==> config.mk <==
export PLATFORM = ihp-sg13g2
export DESIGN_NAME = uart_rx_ctrl
export DESIGN_NICKNAME = d
export VERILOG_FILES = /design/src/rtl/uart_pkg.sv /design/src/rtl/rx_fifo.sv /design/src/rtl/uart_rx_ctrl.sv
export SDC_FILE = /design/constraint.sdc
export NUM_CORES = 1
export LEC_CHECK = 0
export BUFFER_PORTS_ARGS = -buffer_cell sg13g2_buf_2
export CORE_UTILIZATION = 55
export CTS_BUF_LIST = sg13g2_buf_16
export DETAILED_ROUTE_END_ITERATION = 7
export GPL_ROUTABILITY_DRIVEN = 0
export PLACE_DENSITY = 0.87
export REMOVE_ABC_BUFFERS = 1
export SLEW_MARGIN = 20
export SYNTH_ARGS = -nofsm -noshare
export SYNTH_HDL_FRONTEND = slang
export SYNTH_HIERARCHICAL = 1
export SYNTH_SLANG_ARGS = --single-unit
==> constraint.sdc <==
create_clock -name Clk -period 4 [get_ports Clk]
set_clock_uncertainty 0.05 [all_clocks]
set_input_delay 0 -clock Clk [delete_from_list [all_inputs] [get_ports Clk]]
set_output_delay 0 -clock Clk [all_outputs]
set_load 0.02 [all_outputs]
==> src/rtl/uart_pkg.sv <==
// Shared constants and state encoding for the UART receive-side controller.
package uart_pkg;

  localparam int ERR_BREAK  = 0;
  localparam int ERR_PARITY = 1;
  localparam int ERR_FRAME  = 2;

  typedef enum logic [1:0] {
    RUN      = 2'd0,
    THROTTLE = 2'd1,
    OVERRUN  = 2'd2
  } Rx_Ctrl_States;

endpackage

==> src/rtl/rx_fifo.sv <==
// Synchronous FIFO with a registered storage array and a head word read straight from it.
// A push while full is accepted only when a pop frees a slot in the same cycle.
module rx_fifo #(
  parameter int WIDTH = 8,
  parameter int DEPTH = 8
) (
  input  logic                     clk,
  input  logic                     rst,
  input  logic                     push,
  input  logic                     pop,
  input  logic [WIDTH-1:0]         wdata,
  output logic [WIDTH-1:0]         rdata,
  output logic                     full,
  output logic                     empty,
  output logic [$clog2(DEPTH):0]   count
);

  localparam int AW = $clog2(DEPTH);
  localparam int CW = AW + 1;

  logic [WIDTH-1:0] mem_q [DEPTH];
  logic [WIDTH-1:0] mem_d [DEPTH];
  logic [AW-1:0]    wr_ptr_q, wr_ptr_d;
  logic [AW-1:0]    rd_ptr_q, rd_ptr_d;
  logic [CW-1:0]    count_q, count_d;
  logic             push_ok_s;
  logic             pop_ok_s;

  assign full      = (count_q == CW'(DEPTH));
  assign empty     = (count_q == {CW{1'b0}});
  assign push_ok_s = push & (~full | pop);
  assign pop_ok_s  = pop & ~empty;
  assign rdata     = mem_q[rd_ptr_q];
  assign count     = count_q;

  // Next-state for storage, pointers and occupancy.
  always_comb begin
    mem_d    = mem_q;
    wr_ptr_d = wr_ptr_q;
    rd_ptr_d = rd_ptr_q;
    count_d  = count_q;
    if (push_ok_s) begin
      mem_d[wr_ptr_q] = wdata;
      wr_ptr_d        = wr_ptr_q + AW'(1'b1);
    end else begin
      wr_ptr_d = wr_ptr_q;
    end
    if (pop_ok_s) begin
      rd_ptr_d = rd_ptr_q + AW'(1'b1);
    end else begin
      rd_ptr_d = rd_ptr_q;
    end
    case ({push_ok_s, pop_ok_s})
      2'b10:   count_d = count_q + CW'(1'b1);
      2'b01:   count_d = count_q - CW'(1'b1);
      default: count_d = count_q;
    endcase
  end

  // Storage is cleared on reset so the head word reads zero afterwards.
  always_ff @(posedge clk) begin
    if (rst) begin
      for (int i = 0; i < DEPTH; i++) begin
        mem_q[i] <= {WIDTH{1'b0}};
      end
      wr_ptr_q <= {AW{1'b0}};
      rd_ptr_q <= {AW{1'b0}};
      count_q  <= {CW{1'b0}};
    end else begin
      mem_q    <= mem_d;
      wr_ptr_q <= wr_ptr_d;
      rd_ptr_q <= rd_ptr_d;
      count_q  <= count_d;
    end
  end

endmodule

==> src/rtl/uart_rx_ctrl.sv <==
// Receive-side controller: buffers good words, counts error frames, latches overruns
// and drives RTS with hysteresis around the FIFO occupancy.
module uart_rx_ctrl #(
  parameter int DATA_BITS  = 8,
  parameter int FIFO_DEPTH = 8,
  parameter int RTS_HIGH   = 6,
  parameter int RTS_LOW    = 2,
  parameter int ERR_CNT_W  = 8
) (
  input  logic                          Clk,
  input  logic                          Rst,
  input  logic                          Rx_Rdy_In,
  input  logic [DATA_BITS-1:0]          Rx_Data_In,
  input  logic [2:0]                    Rx_Error_In,
  input  logic                          RTS_In,
  output logic                          RTS_Out,
  output logic [DATA_BITS-1:0]          Data_Out,
  output logic                          Valid_Out,
  input  logic                          Ready_In,
  input  logic                          Clr_Err_In,
  output logic                          Overrun_Out,
  output logic [ERR_CNT_W-1:0]          Break_Cnt,
  output logic [ERR_CNT_W-1:0]          Parity_Cnt,
  output logic [ERR_CNT_W-1:0]          Frame_Cnt,
  output logic [$clog2(FIFO_DEPTH):0]   Fill_Out
);

  import uart_pkg::*;

  localparam int FW = $clog2(FIFO_DEPTH) + 1;
  localparam logic [ERR_CNT_W-1:0] CNT_ONE = {{(ERR_CNT_W-1){1'b0}}, 1'b1};

  Rx_Ctrl_States       state_q, state_d;
  logic                rts_q, rts_d;
  logic                overrun_q, overrun_d;
  logic                clr_seen_q, clr_seen_d;
  logic [ERR_CNT_W-1:0] break_cnt_q, break_cnt_d;
  logic [ERR_CNT_W-1:0] parity_cnt_q, parity_cnt_d;
  logic [ERR_CNT_W-1:0] frame_cnt_q, frame_cnt_d;

  logic                push_s, pop_s, push_ok_s, drop_s;
  logic                full_s, empty_s;
  logic [FW-1:0]       fill_s, fill_next_s;

  // A clear that collides with a new error leaves the counter at one.
  function automatic logic [ERR_CNT_W-1:0] next_cnt(input logic [ERR_CNT_W-1:0] cur,
                                                    input logic hit, input logic clr);
    if (hit) begin
      if (clr)       return CNT_ONE;
      else if (&cur) return cur;
      else           return cur + CNT_ONE;
    end else if (clr) begin
      return {ERR_CNT_W{1'b0}};
    end else begin
      return cur;
    end
  endfunction

  assign push_s    = Rx_Rdy_In & (Rx_Error_In == 3'b000);
  assign pop_s     = ~empty_s & Ready_In;
  assign push_ok_s = push_s & (~full_s | pop_s);
  assign drop_s    = push_s & full_s & ~pop_s;

  rx_fifo #(.WIDTH(DATA_BITS), .DEPTH(FIFO_DEPTH)) u_fifo (
    .clk   (Clk),
    .rst   (Rst),
    .push  (push_s),
    .pop   (pop_s),
    .wdata (Rx_Data_In),
    .rdata (Data_Out),
    .full  (full_s),
    .empty (empty_s),
    .count (fill_s)
  );

  // Flow-control FSM, error counters and overrun latch next-state.
  always_comb begin
    state_d      = state_q;
    clr_seen_d   = clr_seen_q;
    fill_next_s  = fill_s;
    case ({push_ok_s, pop_s})
      2'b10:   fill_next_s = fill_s + FW'(1'b1);
      2'b01:   fill_next_s = fill_s - FW'(1'b1);
      default: fill_next_s = fill_s;
    endcase
    case (state_q)
      RUN: begin
        if (drop_s)                              state_d = OVERRUN;
        else if (fill_next_s >= FW'(RTS_HIGH))   state_d = THROTTLE;
        else                                     state_d = RUN;
      end
      THROTTLE: begin
        if (drop_s)                              state_d = OVERRUN;
        else if (fill_next_s <= FW'(RTS_LOW))    state_d = RUN;
        else                                     state_d = THROTTLE;
      end
      OVERRUN: begin
        if (drop_s)                              state_d = OVERRUN;
        else if ((fill_next_s == {FW{1'b0}}) && (Clr_Err_In || clr_seen_q))
                                                 state_d = RUN;
        else                                     state_d = OVERRUN;
      end
      default: state_d = RUN;
    endcase
    clr_seen_d   = (state_d == OVERRUN) & (clr_seen_q | Clr_Err_In) & ~drop_s;
    rts_d        = RTS_In & (state_d == RUN);
    overrun_d    = drop_s | (overrun_q & ~Clr_Err_In);
    break_cnt_d  = next_cnt(break_cnt_q,  Rx_Error_In[ERR_BREAK],  Clr_Err_In);
    parity_cnt_d = next_cnt(parity_cnt_q, Rx_Error_In[ERR_PARITY], Clr_Err_In);
    frame_cnt_d  = next_cnt(frame_cnt_q,  Rx_Error_In[ERR_FRAME],  Clr_Err_In);
  end

  // Control registers.
  always_ff @(posedge Clk) begin
    if (Rst) begin
      state_q      <= RUN;
      clr_seen_q   <= 1'b0;
      rts_q        <= 1'b0;
      overrun_q    <= 1'b0;
      break_cnt_q  <= {ERR_CNT_W{1'b0}};
      parity_cnt_q <= {ERR_CNT_W{1'b0}};
      frame_cnt_q  <= {ERR_CNT_W{1'b0}};
    end else begin
      state_q      <= state_d;
      clr_seen_q   <= clr_seen_d;
      rts_q        <= rts_d;
      overrun_q    <= overrun_d;
      break_cnt_q  <= break_cnt_d;
      parity_cnt_q <= parity_cnt_d;
      frame_cnt_q  <= frame_cnt_d;
    end
  end

  assign RTS_Out     = rts_q;
  assign Overrun_Out = overrun_q;
  assign Break_Cnt   = break_cnt_q;
  assign Parity_Cnt  = parity_cnt_q;
  assign Frame_Cnt   = frame_cnt_q;
  assign Valid_Out   = ~empty_s;
  assign Fill_Out    = fill_s;

endmodule

# --- Yosys cells after proc, flatten, opt, wreduce, memory -nomap -nowiden ---
# Index checks and enable logic that the tools add are counted.
classes:
  add_sub_neg: 7
  magnitude_cmp: 5
  n_eq_ne: 11
  muxes: 25
  bitwise: 20
  n_reduce_logical: 18
op_table:
  columns: ["cell", "count"]
  rows:
  - ["two-way mux 8 bit", 13]
  - ["bitwise mux 64 bit", 1]
  - ["adder 8 x 1 -> 8 bit, second input constant", 3]
  - ["binary-select mux 8 bit (select 3 bit)", 1]
  - ["demux 8 bit (select 3 bit)", 1]
  - ["AND reduction 8 bit", 3]
  - ["case mux 4 bit (2 select lines)", 2]
  - ["bitwise AND 1 bit", 10]
  - ["== test 2 bit, second input constant", 4]
  - ["greater-or-equal comparator 4 bit, second input constant", 2]
  - ["zero test 4 bit", 2]
  - ["two-way mux 2 bit", 4]
  - ["inverter 3 -> 4 bit", 2]
  - ["nonzero test 2 bit", 4]
  - ["adder 3 x 1 -> 3 bit, second input constant", 2]
  - ["== test 2 x 1 -> 1 bit, second input constant", 3]
  - ["inequality test 2 bit, second input constant", 3]
  - ["case mux 2 bit (3 select lines)", 1]
  - ["AND reduction 2 bit", 3]
  - ["inverter 1 bit", 5]
  - ["adder 4 x 1 -> 4 bit, second input constant", 1]
  - ["== test 4 bit, second input constant", 1]
  - ["greater-or-equal comparator 4 x 3 -> 1 bit, second input constant", 1]
  - ["<= comparator 4 x 2 -> 1 bit, second input constant", 1]
  - ["8 further kinds", 13]
totals:
  ff_bits: 103
  in_bits: 17
  output_inout_bits: 39
  elab_cells: 104

# --- Longest topological paths before layout ---
# Gate-level depths: netlist (run 1).
depth:
  ltp_word: 15
  mapped_depth: 12
  mapped_depth_nobuf: 9

# --- Cells and area by module ---
# Netlist (run 1), hierarchy kept.
modules_own_cells:
  columns: ["module", "instances", "cells_per_inst", "area_each_um2", "seq_area_each_um2"]
  rows:
  - ["rx_fifo", 1, 349, 7319.3, 3625.2]
  - ["uart_rx_ctrl", 1, 181, 2873.9, 1420.7]

# --- Worst setup path after synthesis (run 1) ---
# No wires, ideal clock.
synth_timing:
  path_kind: "register to register"
  start: "register u_fifo.count_q[0] (netlist: u_fifo/count[0])"
  end: "register clr_seen_q"
  arrival_ns: 1.651
  t_required_ns: 3.832
  slack_ns: 2.181
  path_stages_with_launch: 12
  path_buffers: 2
  period_less_slack_ns: 1.819
  cell_sequence: "dfrbpq_1 buf_2 or4_1 buf_1 inv_1 nand2b_1 inv_1 nor4_2 mux2_1 mux2_1 a221oi_1 and3_1"
synth_via:
  elab_chain_len: 15
synth_lines:
  columns: ["item", "line", "rtl"]
  rows:
  - ["from (decl)", "rx_fifo.sv:25", "logic [CW-1:0] count_q, count_d;"]
  - ["from (signal assigned)", "rx_fifo.sv:68", "count_q <= {CW{1'b0}};"]
  - ["from (signal assigned)", "rx_fifo.sv:73", "count_q <= count_d;"]
  - ["zero test 4 bit (*)", "rx_fifo.sv:30", "assign empty = (count_q == {CW{1'b0}});"]
  - ["named net empty_s", "uart_rx_ctrl.sv:42", "logic full_s, empty_s;"]
  - ["inverter 1 bit (*)", "uart_rx_ctrl.sv:60", "assign pop_s = ~empty_s & Ready_In;"]
  - ["bitwise AND 1 bit (*)", "uart_rx_ctrl.sv:60", null]
  - ["named net pop_s", "uart_rx_ctrl.sv:41", "logic push_s, pop_s, push_ok_s, drop_s;"]
  - ["branches (longest 11 deep; another with <= comparator 4 x 2 -> 1 bit)", null, null]
  - ["bitwise AND 1 bit (*)", "uart_rx_ctrl.sv:105", "clr_seen_d = (state_d == OVERRUN) & (clr_seen_q | Clr_Err_In) & ~drop_s;"]
  - ["to (signal assigned)", "uart_rx_ctrl.sv:125", "clr_seen_q <= clr_seen_d;"]
  - ["to (decl)", "uart_rx_ctrl.sv:36", "logic clr_seen_q, clr_seen_d;"]
# Mark *: on every way through the listed nets, which the timed path passes.
# A chain may end at the register's enable or synchronous reset.

# --- Worst setup path in the final report (run 1) ---
layout_timing:
  start: "register u_fifo.count_q[1] (netlist: u_fifo/count[1])"
  end: "register u_fifo/mem_q[3] (netlist bit)"
layout_via:
  elab_chain_len: 5
layout_lines:
  columns: ["item", "line", "rtl"]
  rows:
  - ["zero test 4 bit", "rx_fifo.sv:30", null]
  - ["named net empty_s", "uart_rx_ctrl.sv:42", null]
  - ["inverter 1 bit", "uart_rx_ctrl.sv:60", null]
  - ["bitwise AND 1 bit", "uart_rx_ctrl.sv:60", null]
  - ["named net pop_s", "uart_rx_ctrl.sv:41", null]
  - ["bitwise OR 1 bit", "rx_fifo.sv:31", "assign push_ok_s = push & (~full | pop);"]
  - ["bitwise AND 1 bit", "rx_fifo.sv:31", null]
  - ["to (signal, indexed assignment)", "rx_fifo.sv:64", "mem_q[i] <= {WIDTH{1'b0}};"]
  - ["to (signal assigned)", "rx_fifo.sv:70", "mem_q <= mem_d;"]
  - ["to (decl)", "rx_fifo.sv:21", "logic [WIDTH-1:0] mem_q [DEPTH];"]
# The timed path passes the listed nets, and every way through them passes these cells.

==> results_dict.tcl, run 1 <==
set metrics [dict create \
    totalWireLength_mm 19.1 \
    io_buffers 55 \
    max_cap_violations 0 \
    outcome "finished, violations left" \
    fin_crit_sh_pct 48.8 \
    hold_slack_ns 0.0651 \
    yosysSeqAreaShare_pct 49.5 \
    start_util_pct 56.7 \
    p_leak_uw 0.446 \
    peakVddDrop_mv 1.75 \
    grt-ovfl-total 0 \
    worstMarginPinSlew_ns 0.632 \
    min_period_ns 1.95 \
    drv_fanout 1 \
    setup_slack_ns 2.05 \
    die_area_sq_um 29300 \
    hp-start "Clr_Err_In" \
    insertion_delay_ns 0.22 \
    postCtsSetupBuffers 0 \
    avgSynthCellArea_sq_um 19.2 \
    grt_pass1_vias 4424 \
    rrSetupSlack_ns 2.05 \
    setup-violations-final 0 \
    drive_above_1_share_pct 10.9 \
    worst_ep_required_time_ns 4.04 \
    synth_warnings 4 \
    drt-pass1-iter-count 5 \
    fin_tns_setup_ns 0 \
    core_area_sq_um 18000 \
    synth_area_sq_um 10200 \
    drv_slew 0 \
    cp-end-kind "flip-flop" \
    ctsHoldBuffers 13 \
    r2r_cells 9 \
    regToRegStartpoint "u_fifo/count[1]$_SDFFE_PP0P_" \
    synthToLayoutAreaGrowth_pct 20.3 \
    die_h_um 171 \
    num_vias 4443 \
    cts_resized 0 \
    r2r-end "u_fifo/mem_q[3]$_SDFFE_PP0P_" \
    num-nets-final 732 \
    grt_max_degree 17 \
    cts-buffers-inserted 17 \
    dp_hpwl_mm 13.5 \
    p_per_area_nw_per_um2 197 \
    drt_iter0_markers 268 \
    whs_path_depth 4 \
    grt_pass1_wl_mm 30.2 \
    cts.clk_slew.worst_paths_ns 0.03 \
    ys_seq_elements 103 \
    diodes 0 \
    cp_data_arrival_time_ns 2.00 \
    grt_use_total_pct 9.10 \
    rsz0062_at_grt "false" \
    antenna_found_initial 0 \
    h-tree-depth 4 \
    hold_class "primary input to flip-flop" \
    ant_nets 0 \
    ioPinCount 56 \
    p_total_uw 2410 \
    syn_inst 530 \
    synth.distinct_cells 37 \
    violations "max-fanout violations" \
    drc_errors 0 \
    nWellTaps 0 \
    path_class "flip-flop to flip-flop" \
    viasPerCell 6.15 \
    pre_cts_ws_ns 2.12 \
    slew-limit-headroom_pct 74.8 \
    cts_buffer_depth 2 \
    startpoint_type "flip-flop" \
    synth_ff_type "dfrbpq_1" \
    timing.fmax_mhz 512 \
    path_max_fanout 8 \
    wl_per_cell_um 26.4 \
    finalHoldViolCount 0 \
    hold_end "Parity_Cnt[6]$_SDFFE_PP0P_" \
    cts_tree "built" \
    clockRootBuffer "buf_16" \
    fp-row-count 35 \
    die_w_um 171 \
    cts_num_sinks 103 \
]
## where the power goes
part	internal (uW)	total (uW)	switching, uW
clock	620	930	309
combinational	28.3	76.9	48.4
sequential	1400	1410	3.80
## cell families (layout without fill, tap and decap cells)
family | Yosys count | after routing | synth area share (%)
simple gates | 224 | 224 | 19.7
flops | 103 | 103 | 49.5
mux | 85 | 85 | 18.3
buf+inv | 50 | 141 | 5.00
compound gates | 47 | 47 | 4.66
xor+xnor | 19 | 19 | 2.71
other cells | 2 | 103 | 0.142
## layer usage
layer | wire length [um] | track usage [%] | vias up
Metal5 | 6 | 0 | -
Metal4 | 905 | 0.0932 | 2
Metal3 | 7120 | 11.9 | 164
Metal2 | 11100 | 25.9 | 2081
Metal1 | - | - | 2196
## layout make-up
| class | count | area, sq um |
|---|---|---|
| fillers | 758 | 5710 |
| clock buffers | 17 | 771 |
| inverters | 15 | 81.6 |
| tie cells | 103 | 748 |
| multi-input cells | 375 | 4620 |
| repair buffers | 100 | 943 |
| flip-flops and latches | 103 | 5050 |
| clock inverters | 9 | 49.0 |
## placed cells by master, fill, tap and decap left out, types with 17 or more instances in the layout
cell      Yosys  layout
nor2_1       42      42
dfrbpq_1    103     103
mux2_1       69      69
inv_1        15      24
a21oi_1      25      25
nor2b_1      74      74
tiehi         2     103
buf_2         7      55
nand2_1      38      38
buf_16        0      17
buf_1        17      32
## Yosys cell counts, drive strengths merged, types with 3 or more instances
cell	count	area [sq um]
o21ai	9	81.6
nor4	3	43.5
nor3	9	88.9
xnor2	10	145
nor2	42	305
nand2b	6	59.9
and2	7	63.5
nor2b	75	684
nand3b	3	38.1
and3	5	63.5
a21oi	27	256
inv	15	81.6
or2	7	63.5
a22oi	5	54.2
mux4	16	610
dfrbpq	103	5050
xor2	9	131
or3	3	39.9
buf	35	428
nand4	15	163
nand2	38	276
mux2	69	1250
nand3	7	63.5
a221oi	4	58.1
## state kept, by name (all words and copies together), names as in the netlist, 2 cells and up
register	count
u_fifo/rd_ptr_q	3
Parity_Cnt	8
u_fifo/mem_q	64
u_fifo/count	4
state_q	2
Break_Cnt	8
u_fifo/wr_ptr_q	3
Frame_Cnt	8
## through the flow
stage	instances	cell area, sq um	util (%)
4_1_cts	722	12300	68.2
6_report	722	12300	68.2
3_3_place_gp	683	11200	62.5
5_1_grt	722	12300	68.2
2_1_floorplan	596	10500	-
3_5_place_dp	683	11200	62.5
## worst max-delay path: stages, from the launching register on
cell and delay [ns]:
dfrbpq_1 0.23, or4_1 0.26, inv_1 0.06, nand2b_1 0.08, inv_1 0.09, nor2b_2 0.12
a21o_1 0.30, nand2_1 0.13, a21oi_1 0.11, dlygate4sd3_1 0.39
## how the worst max path moves through the flow
stage,slack (ns),depth (start not counted),startpoint,endpoint
6_report,2.05,9,u_fifo/count[1]$_SDFFE_PP0P_,u_fifo/mem_q[3]$_SDFFE_PP0P_
5_1_grt,1.94,9,u_fifo/count[1]$_SDFFE_PP0P_,u_fifo/mem_q[3]$_SDFFE_PP0P_
3_3_place_gp,2.21,8,u_fifo/count[1]$_SDFFE_PP0P_,u_fifo/mem_q[42]$_SDFFE_PP0P_
2_1_floorplan,2.17,8,u_fifo/count[0]$_SDFFE_PP0P_,u_fifo/mem_q[10]$_SDFFE_PP0P_
4_1_cts,2.10,9,u_fifo/count[1]$_SDFFE_PP0P_,u_fifo/mem_q[3]$_SDFFE_PP0P_
3_5_place_dp,2.12,8,u_fifo/count[1]$_SDFFE_PP0P_,u_fifo/mem_q[15]$_SDFFE_PP0P_
Power figures use the tool's default switching activity.
==> inputs of run 2 (changes only) <==
Settings changed: CORE_UTILIZATION 55 to 54, PLACE_DENSITY 0.87 to 0.89.
Clock period 4 ns to 1.7 ns, I/O delays scaled along.
==> run 2 against run 1 <==
The flow still finishes with violations (max-fanout violations). Non-clock buffer count grew 25. Die area grew 1.5%. Clock power grew 140%. First-iteration DRC count grew 53%. Core utilization grew 1.0 points.
==> results_dict.tcl, run 2 (synthesis results as in run 1) <==
set metrics [dict create \
    outcome "finished, violations left" \
    violations "max-fanout violations" \
    die_area_sq_um 29700 \
    path_max_fanout 8 \
    cts.clk_slew.worst_paths_ns 0.03 \
    cp-end-kind "flip-flop" \
    cts-buffers-inserted 17 \
    worstMarginPinSlew_ns 0.371 \
    clockPowerShare_pct 38.4 \
    die_h_um 172 \
    p_total_uw 5690 \
    grt_max_degree 17 \
    drt-pass1-iter-count 5 \
    grt-ovfl-total 0 \
    finalHoldViolCount 0 \
    hold_class "primary input to flip-flop" \
    wl_per_cell_um 29.1 \
    drv_slew 0 \
    io_buffers 55 \
    cts_buffer_depth 2 \
    dr_wl_metal3_mm 7.89 \
    cts_tree "built" \
    timing.fmax_mhz 599 \
    diodes 0 \
    p_leak_uw 0.443 \
    fin_crit_sh_pct 98.2 \
    layout_common_cells "dfrbpq_1, tiehi, nor2b_1" \
    max_cap_violations 0 \
    grt_pass1_wl_mm 31.9 \
    setup-violations-final 0 \
    fp-row-count 35 \
    totalWireLength_mm 21.7 \
    antenna_found_initial 0 \
    ioPinCount 56 \
    largest_reg_flops 64 \
    cp_data_arrival_time_ns 1.69 \
    peakVddDrop_mv 5.74 \
    utilization_pct 69.3 \
    worst_ep_required_time_ns 1.72 \
    p_sw_share_pct 15.1 \
    rsz0062_at_grt "true" \
    pwr-share-seq_pct 58.1 \
    maxUsedRoutingLayer "Metal5" \
    nWellTaps 0 \
    place_area_sq_um 11400 \
    slew-limit-headroom_pct 85.2 \
    ant_nets 0 \
    dr_wl_metal4_mm 1.58 \
    pre_cts_ws_ns 0.0832 \
    switchingPower_uw 861 \
    p_comb_share_pct 3.4 \
    synthToLayoutAreaGrowth_pct 23.0 \
    clockRootBuffer "buf_16" \
    h-tree-depth 4 \
    setup_slack_ns 0.0307 \
    drt-metal2-wl_mm 12.2 \
    dp_hpwl_mm 14.1 \
    core_area_sq_um 18100 \
    drt_iter0_markers 409 \
    max_flop_register "u_fifo/mem_q" \
    design_area_sq_um 12500 \
    insertion_delay_ns 0.21 \
    start_util_pct 56.3 \
    num_vias 4762 \
    path_class "primary input to flip-flop" \
    grt_use_total_pct 9.56 \
    startpoint_type "primary input" \
    drv_fanout 1 \
    cts_num_sinks 103 \
    p_per_area_nw_per_um2 454 \
    die_w_um 172 \
    intPower_uw 4830 \
    grt_pass1_vias 4602 \
    min_period_ns 1.67 \
    num-nets-final 757 \
    drive_above_1_share_pct 12.6 \
    drc_errors 0 \
    viasPerCell 6.37 \
]
run 2: worst max-delay path, cell delays in order:
cell and delay, ns:
dlygate4sd3_1 0.37, buf_2 0.13, or2_1 0.15, nor2_1 0.20, buf_2 0.20, nor2b_1 0.21
nand4_1 0.19, or2_1 0.14, a21oi_1 0.11
run 2: metrics by stage:
| step | std cells | hold WS (ns) | TNS [ns] |
|---|---|---|---|
| after global routing | 747 | 0.0783 | -0.184 |
| after global placement | 701 | 0.112 | 0 |
| after CTS | 740 | 0.0598 | 0 |
| after detailed placement | 701 | 0.116 | 0 |
| after floorplan | 596 | 0.00272 | -2.49 |
| final | 747 | 0.0892 | 0 |
run 2: layout make-up:
| cell class | count | area [sq um] |
|---|---|---|
| tie cells | 103 | 748 |
| inverters | 15 | 88.9 |
| fillers | 749 | 5560 |
| flip-flops and latches | 103 | 5050 |
| multi-input cells | 375 | 4640 |
| clock inverters | 9 | 49.0 |
| repair buffers | 125 | 1200 |
| clock buffers | 17 | 771 |
run 2: layer usage:
layer   vias up  global-route usage (%)
Metal5        -                       0
Metal4        2                   0.399
Metal2     2259                    26.9
Metal3      250                    12.6
Metal1     2251                       -
run 2: path summary, 6_finish.rpt:
check	cells after the start	to	start	slack, ns
max	9	u_fifo/count[3]$_SDFFE_PP0P_	Rx_Error_In[0]	0.03
min	4	Parity_Cnt[6]$_SDFFE_PP0P_	Clr_Err_In	0.09
max reg2reg	10	state_q[0]$_SDFF_PP0_	u_fifo/count[2]$_SDFFE_PP0P_	0.05
min reg2reg	2	u_fifo/mem_q[4]$_SDFFE_PP0P_	u_fifo/mem_q[4]$_SDFFE_PP0P_	0.25
run 2: timing repair:
item,in CTS,in global routing
hold endpoints to repair,13,0
setup buffers,0,7
endpoints found under the setup margin,0,50
gates resized for setup,0,9
hold buffers,13,0
run 2: power groups by stage:
stage / logic [uW] / clock network (uW) / registers, uW
after floorplan: 80.2 / 0 / 3340
after global placement: 153 / 0 / 3330
after detailed placement: 157 / 0 / 3340
after CTS: 179 / 2190 / 3310
after global routing: 211 / 2290 / 3310
final: 194 / 2190 / 3310
==> inputs of run 3 (changes only) <==
Settings changed: CORE_ASPECT_RATIO set to 2, CORE_UTILIZATION 54 to 51, PLACE_DENSITY 0.89 to 0.85.
==> run 3 against run 2 <==
The flow still finishes with violations (max-fanout violations). Core utilization decreased by 5.3 points. Clock-buffer cell count unchanged. Setup slack improved by 0.035 ns. Register-to-register slack improved by 0.02 ns. First-iteration DRC count decreased by 43%. Sequential share of layout area increased by 0.12 points. Critical path depth increased by 2. Total power decreased by 0.51%. Critical endpoint is now RTS_Out$_SDFF_PP0_.
==> results_dict.tcl, run 3 (synthesis results as in run 1) <==
set metrics [dict create \
    outcome "finished, violations left" \
    violations "max-fanout violations" \
    nFillCells 943 \
    cts_buffer_depth 2 \
    setup-violations-final 0 \
    drive_above_1_share_pct 13.2 \
    place_area_sq_um 11400 \
    peakVddDrop_mv 6.82 \
    design_area_sq_um 12500 \
    drc_errors 0 \
    h-tree-depth 4 \
    grt_use_total_pct 8.36 \
    synthToLayoutAreaGrowth_pct 22.6 \
    clockPowerShare_pct 38.3 \
    max_cap_violations 0 \
    num-nets-final 753 \
    layout_common_cells "dfrbpq_1, tiehi, nor2b_1" \
    hold_class "primary input to flip-flop" \
    rsz0062_at_grt "true" \
    drt-pass1-iter-count 4 \
    die_h_um 235 \
    io_buffers 55 \
    dp_hpwl_mm 14.4 \
    p_leak_uw 0.517 \
    intPower_uw 4830 \
    setup_slack_ns 0.0657 \
    finalHoldViolCount 0 \
    clockRootBuffer "buf_16" \
    slew-limit-headroom_pct 86.2 \
    nWellTaps 0 \
    diodes 0 \
    max_flop_register "u_fifo/mem_q" \
    wl_per_cell_um 25.4 \
    drt_iter0_markers 233 \
    die_area_sq_um 31700 \
    ant_nets 0 \
    path_max_fanout 4 \
    startpoint_type "flip-flop" \
    cts_tree "built" \
    grt_max_degree 17 \
    min_period_ns 1.63 \
    worst_ep_required_time_ns 1.74 \
    rrSetupSlack_ns 0.07 \
    pwr-share-seq_pct 58.5 \
    ioPinCount 56 \
    fin_tns_setup_ns 0 \
    p_per_area_nw_per_um2 453 \
    timing.fmax_mhz 612 \
    totalWireLength_mm 18.9 \
    largest_reg_flops 64 \
    cts.clk_slew.worst_paths_ns 0.03 \
    num_vias 4416 \
    drv_fanout 1 \
    place_inst 696 \
    cts_num_sinks 103 \
    cp_data_arrival_time_ns 1.68 \
    p_sw_share_pct 14.7 \
    grt_pass1_vias 4327 \
    fin_crit_sh_pct 96.1 \
    cp-end-kind "flip-flop" \
    antenna_found_initial 0 \
    viasPerCell 5.94 \
    path_class "flip-flop to flip-flop" \
    start_util_pct 52.2 \
    grt_pass1_wl_mm 29.6 \
    core_area_sq_um 19500 \
    drv_slew 0 \
    insertion_delay_ns 0.22 \
    grt-ovfl-total 0 \
    instances_no_fill 743 \
    die_w_um 135 \
    p_total_uw 5660 \
    fp-row-count 52 \
    p_comb_share_pct 3.3 \
    switchingPower_uw 832 \
    cts-buffers-inserted 17 \
    pre_cts_ws_ns -0.00104 \
    worstMarginPinSlew_ns 0.347 \
]
[run 3: cell count changes in the layout (fill, tap and decap cells not counted), sizes merged]
cell	change
buf	-4
[run 3: power by group through the flow]
| stage | sequential [uW] | combinational, uW | clock, uW |
|---|---|---|---|
| 3_5_place_dp | 3340 | 157 | 0 |
| 4_1_cts | 3310 | 176 | 2190 |
| 2_1_floorplan | 3340 | 80.2 | 0 |
| 5_1_grt | 3310 | 204 | 2280 |
| 3_3_place_gp | 3340 | 153 | 0 |
| 6_report | 3310 | 184 | 2170 |
[run 3: cell type report]
type / instances / area [sq um] / area share, %
multi-input cells: 375 / 4640 / 37.1
inverters: 15 / 88.9 / 0.711
clock inverters: 9 / 49.0 / 0.392
tie cells: 103 / 748 / 5.98
clock buffers: 17 / 771 / 6.17
repair buffers: 121 / 1150 / 9.23
flip-flops and latches: 103 / 5050 / 40.4
[run 3: per-stage QoR]
step,utilization [%],hold slack (ns)
after floorplan,-,0.00272
after global placement,58.3,0.117
after detailed placement,58.3,0.114
after CTS,63.6,0.0340
after global routing,64.0,0.0609
final,64.0,0.0579
[run 3: timing repair]
action                                  in CTS  in global routing
hold buffers                                13                  0
endpoints found under the hold margin       14                  0
setup buffers                                2                  6
pin swaps                                    1                  6
endpoints found under the setup margin       2                 24
gates resized for setup                      0                  7
[run 3: critical path, cell delays in order (launching register included)]
cell and delay [ns]:
dfrbpq_1 0.17, or4_1 0.22, inv_2 0.04, nand2b_2 0.10, inv_4 0.04, nor4_2 0.14
buf_2 0.14, a22oi_1 0.08, mux2_1 0.17, a221oi_1 0.20, buf_1 0.12, nor4_2 0.04
[run 3: metal layers]
layer	share of wire [%]	routed length, um	global-route usage [%]
Metal2	58	11100	24.2
Metal3	36	6880	10.4
Metal4	5.0	951	0.275
Metal5	0.11	20	0
[run 3: path summary, 6_finish.rpt]
check / from / to / cells past startpoint
max: u_fifo/count[1]$_SDFFE_PP0P_ / RTS_Out$_SDFF_PP0_ / 11
min reg2reg: u_fifo/mem_q[2]$_SDFFE_PP0P_ / u_fifo/mem_q[2]$_SDFFE_PP0P_ / 2
max reg2reg: u_fifo/count[1]$_SDFFE_PP0P_ / RTS_Out$_SDFF_PP0_ / 11
min: Clr_Err_In / Parity_Cnt[6]$_SDFFE_PP0P_ / 4
